===== src/rtl/imm_decode_stage.sv =====
// RV32I immediate decode stage: combinational decode of the incoming word, registered into a
// 2-entry skid buffer so in_ready never depends combinationally on out_ready.
module imm_decode_stage (
   input  logic        clk,
   input  logic        rst_n,
   input  logic        flush,
   input  logic        in_valid,
   output logic        in_ready,
   input  logic [31:0] in_inst,
   output logic        out_valid,
   input  logic        out_ready,
   output logic [31:0] imm_I,
   output logic [31:0] imm_I_shamt,
   output logic [31:0] imm_S,
   output logic [31:0] imm_B,
   output logic [31:0] imm_U,
   output logic [31:0] imm_J,
   output logic [2:0]  imm_SEL,
   output logic        illegal
);

   typedef enum logic [1:0] {StEmpty, StOne, StFull} state_e;

   typedef struct packed {
      logic [31:0] imm_i;
      logic [31:0] imm_sh;
      logic [31:0] imm_s;
      logic [31:0] imm_b;
      logic [31:0] imm_u;
      logic [31:0] imm_j;
      logic [2:0]  sel;
      logic        ill;
   } entry_t;

   state_e state_q, state_d;
   entry_t main_q, main_d, skid_q, skid_d, dec;
   logic   in_ready_q;
   logic   accept, drain;

   always_comb begin
      dec        = '0;
      dec.imm_i  = {{20{in_inst[31]}}, in_inst[31:20]};
      dec.imm_sh = {27'b0, in_inst[24:20]};
      dec.imm_s  = {{20{in_inst[31]}}, in_inst[31:25], in_inst[11:7]};
      dec.imm_b  = {{19{in_inst[31]}}, in_inst[31], in_inst[7], in_inst[30:25], in_inst[11:8], 1'b0};
      dec.imm_u  = {in_inst[31:12], 12'b0};
      dec.imm_j  = {{11{in_inst[31]}}, in_inst[31], in_inst[19:12], in_inst[20], in_inst[30:21],
                    1'b0};
      case (in_inst[6:0])
         7'b0000011, 7'b1100111: dec.sel = 3'd0;
         7'b0010011: dec.sel = (in_inst[13:12] == 2'b01) ? 3'd5 : 3'd0; // slli/srli/srai
         7'b0100011: dec.sel = 3'd1;
         7'b1100011: dec.sel = 3'd2;
         7'b0110111, 7'b0010111: dec.sel = 3'd3;
         7'b1101111: dec.sel = 3'd4;
         default: begin
            dec.sel = 3'd7;
            dec.ill = 1'b1;
         end
      endcase
   end

   assign in_ready  = in_ready_q;
   assign out_valid = (state_q != StEmpty);
   assign accept    = in_valid & in_ready_q & ~flush;
   assign drain     = out_valid & out_ready & ~flush;

   always_comb begin
      state_d = state_q;
      main_d  = main_q;
      skid_d  = skid_q;
      if (flush) begin
         state_d = StEmpty;
      end else begin
         case (state_q)
            StEmpty: begin
               if (accept) begin
                  state_d = StOne;
                  main_d  = dec;
               end
            end
            StOne: begin
               if (accept && drain) begin
                  main_d = dec;
               end else if (accept) begin
                  state_d = StFull;
                  skid_d  = dec;
               end else if (drain) begin
                  state_d = StEmpty;
               end
            end
            StFull: begin
               if (drain) begin
                  state_d = StOne;
                  main_d  = skid_q;
               end
            end
            default: state_d = StEmpty;
         endcase
      end
   end

   always_ff @(posedge clk or negedge rst_n) begin
      if (!rst_n) begin
         state_q    <= StEmpty;
         in_ready_q <= 1'b0;
         main_q     <= '0;
         skid_q     <= '0;
      end else begin
         state_q    <= state_d;
         in_ready_q <= (state_d != StFull);
         main_q     <= main_d;
         skid_q     <= skid_d;
      end
   end

   always_comb begin
      imm_I       = '0;
      imm_I_shamt = '0;
      imm_S       = '0;
      imm_B       = '0;
      imm_U       = '0;
      imm_J       = '0;
      imm_SEL     = 3'd7;
      illegal     = 1'b0;
      if (out_valid) begin
         imm_I       = main_q.imm_i;
         imm_I_shamt = main_q.imm_sh;
         imm_S       = main_q.imm_s;
         imm_B       = main_q.imm_b;
         imm_U       = main_q.imm_u;
         imm_J       = main_q.imm_j;
         imm_SEL     = main_q.sel;
         illegal     = main_q.ill;
      end
   end

endmodule


===== config.mk =====
export PLATFORM = asap7
export DESIGN_NAME = imm_decode_stage
export DESIGN_NICKNAME = d
export VERILOG_FILES = /design/src/rtl/imm_decode_stage.sv
export SDC_FILE = /design/constraint.sdc
export NUM_CORES = 1
export LEC_CHECK = 0
export BUFFER_PORTS_ARGS = -buffer_cell BUFx2_ASAP7_75t_R
export CORE_ASPECT_RATIO = 0.5
export CORE_MARGIN = 1.2
export CORE_UTILIZATION = 52
export CORNER = WC
export CTS_CLUSTER_DIAMETER = 30
export DETAILED_ROUTE_END_ITERATION = 7
export PLACE_DENSITY = 0.89
export SYNTH_ARGS = -nofsm -noshare
export SYNTH_HDL_FRONTEND = slang
export SYNTH_SLANG_ARGS = --single-unit

===== constraint.sdc =====
# times in ps, capacitances in fF
create_clock -name clk -period 1120 [get_ports clk]
set_input_delay 56 -clock clk [delete_from_list [all_inputs] [get_ports clk]]
set_output_delay 56 -clock clk [all_outputs]
set_load 2 [all_outputs]

* Word-level counts from Yosys, hierarchy flattened
Index checks and enable logic that the tools add are counted.
Word-level totals: input bits 37, output and inout bits 198, logic and storage cells 70, register bits 284
Cells by class: reductions and logical operators 9, muxes and demuxes 22, eq/ne operators 15, bitwise gates (word level) 6
Operators with widths (count):
- two-way mux 196 bit | 3
- case mux 196 bit (3 select lines) | 1
- two-way mux 32 bit | 6
- == test 7 bit, second input constant | 3
- case mux 3 bit (6 select lines) | 1
- == test 7 x 5 -> 1 bit, second input constant | 2
- == test 7 x 6 -> 1 bit, second input constant | 2
- two-way mux 2 bit | 6
- != test 2 bit, second input constant | 4
- OR reduction 8 bit | 1
- == test 7 x 2 -> 1 bit, second input constant | 1
- two-way mux 3 bit | 2
- case mux 2 bit (3 select lines) | 1
- AND reduction 5 bit | 1
- AND 1 bit | 4
- == test 2 x 1 -> 1 bit, second input constant | 2
- AND reduction 4 bit | 1
- OR reduction 2 bit | 2
- nonzero test 3 bit | 1
- == test 2 bit, second input constant | 1
- logical NOT 2 bit | 1
- two-way mux 1 bit | 2
- inverter 1 bit | 2
- nonzero test 2 bit | 1
- logical AND 1 bit | 1

* Depth between registers and ports, before layout
Gate-level depths: netlist of the first run.
depth in word-level cells 9, depth in mapped cells 7, gate-level depth less buffers 5

* Worst setup path after synthesis of the first run
No wires, ideal clock.
path kind register to output, start register state_q[0], end output port imm_B[13], path buffers 4, required time 1064.0 ps, setup slack 419.5 ps, stages on the path, launching flop included 7, data arrival time 644.5 ps, path through DFFASRHQNx1 -> BUFx4f -> AND2x2 -> BUFx2 -> BUFx2 -> NOR2x1 -> BUFx2
On the way: word-level cells in the longest chain between the ends 2
Ends and longest elaborated chain:
- from (decl) | RTL line 35 | state_e state_q, state_d;
- from (signal assigned) | RTL line 105 | state_q <= StEmpty;
- from (signal assigned) | RTL line 110 | state_q <= state_d;
- nonzero test 2 bit | RTL line 64 | assign out_valid = (state_q != StEmpty);
- two-way mux 32 bit | RTL line 126 | if (out_valid) begin
- to (decl) | RTL line 15 | output logic [31:0] imm_B,
Every way passes these cells.

* Final worst setup path of the first run
start register state_q[0], end output port imm_B[16]
Same word-level chain as after synthesis.

==> results of run 1 <==
[cell usage in the layout (no fill, tap or decap), types with 2 or more instances in the layout]
cell type / synthesis / routed
AND2x2: 4 / 4
AND3x1: 3 / 3
AND4x1: 2 / 2
AND4x2: 2 / 2
AO21x1: 32 / 32
AOI21x1: 25 / 25
BUFx10: 0 / 2
BUFx2: 184 / 224
BUFx4: 0 / 9
BUFx8: 0 / 4
DFFASRHQNx1: 61 / 61
INVx1: 13 / 13
NAND2x1: 38 / 38
NOR2x1: 53 / 53
OA211x2: 28 / 28
OA21x2: 8 / 8
OAI22x1: 2 / 2
OR2x2: 4 / 4
OR3x1: 6 / 6
OR5x1: 2 / 2
TIEHIx1: 1 / 61
TIELOx1: 1 / 41
[routing by layer]
metal	up-vias	routed length [um]	share of wire	global-route usage
M1	1591	-	-	-
M2	2179	416	0.32	0.173
M7	-	0	0	0
M3	431	590	0.45	0.172
M6	0	0	0	0
M4	133	193	0.15	0.0403
M5	0	100	0.077	0.0422
[cell families after synthesis]
group	count (synthesis)	share of synthesized area
buffers and inverters	202	0.247
and+or+nand+nor	117	0.179
AOI/OAI and AO/OA	98	0.179
DFF	61	0.394
other	2	0.00149
[worst register-to-register path, stage by stage (launching register included)]
cell	delay (ps)
DFFASRHQNx1	112
INVx1	46
NAND2x1	84
BUFx2	152
NAND2x1	42
OA211x2	69
AOI21x1	21
[worst min-delay path by stage]
stage	slack [ps]	cells after the start	end	from
5_1_grt	6	3	state_q[1]$_DFF_PN0_	flush
4_1_cts	0.1	2	skid_q[51]$_DFFE_PN0P_	in_inst[15]
6_report	8	3	state_q[1]$_DFF_PN0_	flush
2_1_floorplan	28	0	in_ready$_DFF_PN0_	rst_n
3_5_place_dp	86	1	main_q[1]$_DFFE_PN0P_	main_q[1]$_DFFE_PN0P_
3_3_place_gp	86	1	main_q[0]$_DFFE_PN0P_	main_q[0]$_DFFE_PN0P_
[what timing repair did]
| item | in CTS | in global routing |
|---|---|---|
| hold endpoints to repair | 46 | 14 |
| setup buffers | 0 | 0 |
| hold buffers | 12 | 14 |
[state kept, by name, indices dropped and copies added (netlist names)]
name / count
in_ready: 1
skid_q: 29
main_q: 29
state_q: 2
[where the power goes]
group | internal [W] | switching, W | total [W]
clock | 0.0000268 | 0.0000175 | 0.0000443
sequential | 0.0000632 | 0.00000971 | 0.0000730
combinational | 0.0000310 | 0.0000357 | 0.0000672
[cell type report]
| class | instances | share of cell area |
|---|---|---|
| clock buffer | 15 | 0.0292 |
| clock inverter | 1 | 0.00126 |
| inverter | 14 | 0.00905 |
| multi-input combinational | 215 | 0.303 |
| sequential | 61 | 0.334 |
| tap | 54 | 0.0227 |
| tie | 102 | 0.0644 |
| timing repair buffer | 225 | 0.237 |
[metrics by stage]
step / cells / total power (W) / hold slack (ps) / worst slack, ps
floorplan: 580 / 0.000131 / 27.8 / 419
global placement: 645 / 0.000139 / 85.8 / 585
detailed placement: 645 / 0.000140 / 85.8 / 569
CTS: 673 / 0.000184 / 0.102 / 470
global route: 687 / 0.000191 / 5.92 / 439
finish: 687 / 0.000185 / 7.93 / 469
==> metrics.yaml, run 1 <==
logic_synthesis:
  synth-seq-area-share: 0.394
  synth_area_um2: 58.7
  ys_ff_latch: 61
  ys_top_cells_by_area: "DFFASRHQNx1, BUFx2, NOR2x1"
  synth_top_area_share: 0.394
  ys_types: 29
  yosys.cell_count.top_type: "BUFx2"
  synth_top_cell_by_area: "DFFASRHQNx1"
  async_reset_ff_frac: 1.00
  synth_cells: 480
  synth_area_per_cell_um2: 0.122
  yosysWarningCount: 1
  synthTopCellsByCount: "BUFx2, DFFASRHQNx1, NOR2x1"
  synthFlopType: "DFFASRHQNx1"
sta:
  hold_viol_final: 0
  setup_tns_ps: 0
  fmax_mhz: 1540
  fin_worst_skew_ps: 5.47
  tightest_slew_ps: 250
  finalCritPeriodShare: 0.581
  setup_viol: 0
  maxSlewViolCount: 0
  period_needed_ps: 651
  relSlewSlack: 0.218
  rsz0062_at_grt: "false"
clocking:
  numCtsBuffers: 9
  cts_tree: "built"
  clk_pin_slew_worst_paths_ps: 31
  cts.sink_count: 61
  clockBufferDepth: 2
  htreeDepth: 3
  cts_root_buf: "BUFx4"
  clk_latency_ps: 88
  post_cts_resized: 0
critical_path:
  cp_num_buf_inv: 2
  critPathCapture: "imm_B[16]"
  worstSetupPathType: "flop to output port"
  crit_path_start_kind: "flop"
  reg2reg_from: "state_q[1]$_DFF_PN0_"
  critPathMaxStageDelay_ps: 159
  end_kind: "output port"
  crit_top_cell: "BUFx2"
  crit_start: "state_q[0]$_DFF_PN0_"
  reg2reg_depth: 6
  crit_arrival_ps: 595
  r2r_end: "main_q[194]$_DFFE_PN0P_"
  cp_num_cells: 4
  cp_slowest_cell: "BUFx2"
  required_ps: 1064
  cp_max_fo: 58
  critPathTopFamily: "buffers and inverters"
  r2r_slack_ps: 560
  crit_chain: "AND2x2 -> NOR2x1 -> BUFx2 -> BUFx2"
placement:
  place.gp.congestion: 0.574
  place_area_um2: 65.3
  hpwl_um: 1030
  numPortBuffers: 193
final_layout:
  drive_above_1_share: 0.461
  multiInputGateArea_um2: 21.0
  fin_util: 0.636
  regArea_um2: 23.1
  fin_area_um2: 69.3
  nets: 665
  area_growth_pct: 18.1
  diodes: 0
  n_fill_cell: 525
die:
  placementRows: 27
  dieArea_um2: 173
  pin_count: 235
  die_width_um: 17.4
  dieHeight_um: 9.91
  design.core.area_um2: 109
  initial_core_util: 0.538
detailed_routing:
  drt.antenna.violating_nets: 0
  drc_errors: 0
  drt_iter0_drc: 75
  wirelength_um: 1300
  firstDrtPassIters: 4
  routedWlPerCell_um: 1.89
  num_vias: 4334
  via_per_inst: 6.31
status:
  outcome: "finished, final reports clean"
pwr:
  peakVddDrop_uv: 1060
  p_leak_nw: 735
  p_per_area_nw_per_um2: 2660
hold_path:
  hold_class: "input port to flop"
global_route:
  grt_pass1_wl_um: 1940
  grt_start_max_net_pins: 59
  grt.overflow.total: 0
  first_global_vias: 3930
  grt.total_usage: 0.0869
run:
  maxCapViolCount: 0
Power figures use the tool's default switching activity.
==> run 2, diff against run 1 <==
- CORE_UTILIZATION: 52 -> 43
- PLACE_DENSITY: 0.89 -> 0.79
- clock period: 1120 -> 550 ps (I/O delays scaled with it)
==> run 2 against run 1 <==
  * Sequential power is 100% higher
  * Die area rose by 17%
  * Combinational power grew 110%
  * Cell area rose by 3.3%
  * Clock power is 77% higher
  * Worst hold slack got worse by 2.6 ps
  * Critical path type unchanged
  * Critical endpoint is now imm_SEL[1]
  * Largest power group unchanged
==> metrics.yaml, run 2 (synthesis results as in run 1) <==
sta:
  setup_viol: 0
  whs_ps: 5.29
  finalCritPeriodShare: 0.933
  fin_worst_skew_ps: 5.78
  period_needed_ps: 513
  setup_tns_ps: 0
  fin_ws_ps: 36.8
  hold_viol_final: 0
  maxSlewViolCount: 0
  tightest_slew_ps: 229
  rsz0062_at_grt: "false"
  fmax_mhz: 1950
  relSlewSlack: 0.283
placement:
  post-place-ws_ps: 117
  hpwl_um: 1000
  numPortBuffers: 193
  place_inst: 652
  place.gp.congestion: 0.530
critical_path:
  worstSetupPathType: "flop to output port"
  cp_max_fo: 26
  crit_arrival_ps: 486
  end_kind: "output port"
  cp_slowest_cell: "DFFASRHQNx1"
  critPathMaxStageDelay_ps: 119
  crit_path_start_kind: "flop"
  required_ps: 523
  cp_num_buf_inv: 3
  critPathTopFamily: "buffers and inverters"
  crit_chain: "AND2x2 -> BUFx3 -> INVx1 -> NAND2x1 -> BUFx2"
clocking:
  clk_pin_slew_worst_paths_ps: 30
  htreeDepth: 3
  clockBufferDepth: 2
  cts_root_buf: "BUFx4"
  cts.sink_count: 61
  clk_latency_ps: 89
  cts_tree: "built"
  numCtsBuffers: 9
status:
  outcome: "finished, final reports clean"
detailed_routing:
  wirelength_um: 1320
  routed-wl-m3_um: 591
  drt-m2-wl_um: 468
  num_vias: 4494
  routedWlPerCell_um: 1.83
  drc_errors: 0
  highest_layer: "M5"
  drt.antenna.violating_nets: 0
  firstDrtPassIters: 4
  drt_iter0_drc: 103
  via_per_inst: 6.22
  m4_wirelength_um: 163
pwr:
  p_per_area_nw_per_um2: 5120
  p_leak_nw: 765
  peakVddDrop_uv: 1760
final_layout:
  diodes: 0
  reg_top3: "main_q: 29 flops, skid_q: 29 flops, state_q: 2 flops"
  final_cell_mix: "BUFx2, DFFASRHQNx1, TIEHIx1, NOR2x1, TIELOx1"
  area_growth_pct: 22.0
  drive_above_1_share: 0.487
  fin_util: 0.537
  final_common_cell: "BUFx2"
  nets: 696
  n_fill_cell: 619
  regArea_um2: 23.1
  fin_cells: 723
  multiInputGateArea_um2: 21.1
die:
  pin_count: 235
  design.core.area_um2: 133
  dieHeight_um: 10.7
  die_width_um: 18.9
  placementRows: 30
  dieArea_um2: 202
  initial_core_util: 0.440
global_route:
  grt.total_usage: 0.0780
  grt_start_max_net_pins: 76
  grt.overflow.total: 0
  grt_pass1_wl_um: 2050
  first_global_vias: 4222
run:
  maxCapViolCount: 0
hold_path:
  hold_class: "input port to flop"
[run 2: per-stage QoR]
stage | total power, W | cell area (um2)
after floorplan | 0.000264 | 63.1
after global placement | 0.000283 | 65.7
after detailed placement | 0.000285 | 65.7
after CTS | 0.000368 | 71.5
after global routing | 0.000381 | 71.6
final | 0.000366 | 71.6
[run 2: report_power, final]
group	leakage, nW	switching (W)	internal, W
clock network	31.0	0.0000352	0.0000434
registers	159	0.0000199	0.000129
logic	575	0.0000732	0.0000653
total	765	0.000128	0.000237
[run 2: layout make-up]
type / instances / area share
Clock buffer: 13 / 0.0224
Clock inverter: 2 / 0.00224
Inverter: 14 / 0.00876
Multi-Input combinational cell: 215 / 0.294
Sequential cell: 61 / 0.323
Tap cell: 60 / 0.0244
Tie cell: 102 / 0.0623
Timing Repair Buffer: 256 / 0.263
[run 2: worst register-to-register path, delay by kind of cell, from the launching register on]
kind | cells | stage delay [ps]
compound gates | 1 | 41
flops | 1 | 103
simple gates | 3 | 144
buf+inv | 2 | 147
[run 2: routing by layer]
metal / vias up / global-route usage
M1: 1652 / -
M2: 2312 / 0.168
M3: 405 / 0.148
M4: 125 / 0.0308
M5: 0 / 0.0372
M6: 0 / 0
M7: - / 0
[run 2: repair_timing]
item                       4_1_cts  5_1_grt
hold endpoints to repair        82        1
setup endpoints to repair        0        0
setup buffers                    0        0
gates resized for setup          0        0
hold buffers                    55        1
[run 2: worst paths after layout]
path                       slack (ps)  cells after the start                     from                 endpoint
min                                 5                      3              in_inst[31]  skid_q[175]$_DFFE_PN0P_
min reg2reg                        86                      1  main_q[172]$_DFFE_PN0P_  main_q[172]$_DFFE_PN0P_
max reg2reg                       107                      6       in_ready$_DFF_PN0_  skid_q[103]$_DFFE_PN0P_
max                                37                      5     state_q[0]$_DFF_PN0_               imm_SEL[1]
min in group asynchronous          19                      4                    rst_n  skid_q[174]$_DFFE_PN0P_
max in group asynchronous         390                      5                    rst_n   skid_q[54]$_DFFE_PN0P_
==> run 3, diff against run 2 <==
- CELL_PAD_IN_SITES_DETAIL_PLACEMENT: default -> 0
- CELL_PAD_IN_SITES_GLOBAL_PLACEMENT: default -> 1
- CORE_MARGIN: 1.2 -> 3
- CORE_UTILIZATION: 43 -> 32
- PLACE_DENSITY: 0.79 -> default
- PLACE_DENSITY_LB_ADDON: default -> 0.1
==> run 3 against run 2 <==
  * Sequential share of layout area down 0.15 points
  * Cell count up 1.2%
  * Die area up 94%
  * Via count down 2.6%
  * Register-to-register slack about the same
  * Largest cell class unchanged
  * Largest power group unchanged
==> metrics.yaml, run 3 (synthesis results as in run 1) <==
status:
  outcome: "finished, final reports clean"
final_layout:
  final_cell_mix: "BUFx2, DFFASRHQNx1, TIEHIx1, NOR2x1, TIELOx1"
  n_fill_cell: 955
  drive_above_1_share: 0.488
  area_growth_pct: 22.5
  reg_top3: "main_q: 29 flops, skid_q: 29 flops, state_q: 2 flops"
  fin_cells: 732
  final_common_cell: "BUFx2"
  nets: 697
  diodes: 0
detailed_routing:
  via_per_inst: 5.98
  m4_wirelength_um: 286
  num_vias: 4376
  drt-m2-wl_um: 630
  drt_iter0_drc: 78
  drc_errors: 0
  routed-wl-m3_um: 721
  firstDrtPassIters: 3
  drt.antenna.violating_nets: 0
  routedWlPerCell_um: 2.50
  wirelength_um: 1830
sta:
  finalCritPeriodShare: 0.925
  period_needed_ps: 509
  fin_worst_skew_ps: 6.63
  rsz0062_at_grt: "false"
  hold_viol_final: 0
  setup_tns_ps: 0
  maxSlewViolCount: 0
  setup_viol: 0
  tightest_slew_ps: 230
  fmax_mhz: 1970
  relSlewSlack: 0.282
die:
  pin_count: 235
  design.core.area_um2: 175
  dieArea_um2: 392
  die_width_um: 25.2
  placementRows: 34
  dieHeight_um: 15.6
  initial_core_util: 0.334
global_route:
  grt_pass1_wl_um: 2640
  first_global_vias: 4028
  grt.overflow.total: 0
  grt_start_max_net_pins: 76
  grt.total_usage: 0.0549
critical_path:
  end_kind: "output port"
  crit_path_start_kind: "flop"
  worstSetupPathType: "flop to output port"
  r2r_slack_ps: 107
  cp_max_fo: 75
  required_ps: 523
  crit_arrival_ps: 481
pwr:
  p_per_area_nw_per_um2: 5140
  peakVddDrop_uv: 992
  p_leak_nw: 766
hold_path:
  hold_class: "input port to flop"
clocking:
  clk_pin_slew_worst_paths_ps: 31
  clockBufferDepth: 2
  cts.sink_count: 61
  cts_tree: "built"
  clk_latency_ps: 89
  cts_root_buf: "BUFx4"
  htreeDepth: 3
  cts_setup_buffers: 0
  numCtsBuffers: 9
placement:
  place_inst: 661
  place.gp.congestion: 0.515
  numPortBuffers: 193
  hpwl_um: 1500
run:
  maxCapViolCount: 0
## run 3: final cells by class
| cell class | instances | area [um2] | share of cell area |
|---|---|---|---|
| tie cells | 102 | 4.46 | 0.0620 |
| clock buffers | 15 | 1.79 | 0.0249 |
| flip-flops and latches | 61 | 23.1 | 0.322 |
| multi-input cells | 215 | 21.1 | 0.293 |
| well taps | 68 | 1.98 | 0.0276 |
| repair buffers | 257 | 18.9 | 0.262 |
| inverters | 14 | 0.627 | 0.00872 |
## run 3: through the flow
step                      hold WS [ps]   util  cell area, um2  power, W  setup slack, ps
after floorplan                 -0.748      -            63.1  0.000264             30.8
after global placement            67.6  0.376            66.0  0.000291              108
after detailed placement          67.5  0.376            66.0  0.000290              110
after CTS                        0.454  0.409            71.7  0.000375             21.5
after global routing              2.93  0.410            71.9  0.000387             14.2
final                             7.66  0.410            71.9  0.000370             41.2
## run 3: what timing repair did
item                                    4_1_cts  5_1_grt
hold buffers                                 54        2
gates resized for setup                       0        2
endpoints found under the hold margin        90        2
endpoints found under the setup margin        0       37
## run 3: path summary, 6_finish.rpt
check	from	endpoint	depth (start not counted)
worst max register to register	state_q[0]$_DFF_PN0_	main_q[174]$_DFFE_PN0P_	5
min in group asynchronous	rst_n	skid_q[103]$_DFFE_PN0P_	3
worst min register to register	main_q[20]$_DFFE_PN0P_	main_q[20]$_DFFE_PN0P_	1
worst min-delay path	out_ready	state_q[1]$_DFF_PN0_	4
max in group asynchronous	rst_n	skid_q[55]$_DFFE_PN0P_	4
worst max-delay path	state_q[0]$_DFF_PN0_	imm_S[18]	4
## run 3: where the power goes
group          internal, W  leakage (nW)  switching [W]
Sequential        0.000129           159      0.0000196
Combinational    0.0000649           576      0.0000763
Clock            0.0000458          30.9      0.0000338
Total             0.000239           766       0.000130
## run 3: metal layers
layer | vias to the layer above | share of wire | GRT usage
M3 | 302 | 0.39 | 0.0930
M4 | 128 | 0.16 | 0.0442
M7 | - | 0 | 0
M2 | 2292 | 0.34 | 0.104
M1 | 1654 | - | -
M5 | 0 | 0.11 | 0.0321
M6 | 0 | 0 | 0
## run 3: critical path: stages, from the launching register on
cell,delay [ps]
DFFASRHQNx1,127
AND2x2,57
NOR2x2,19
BUFx4,101
BUFx2,70
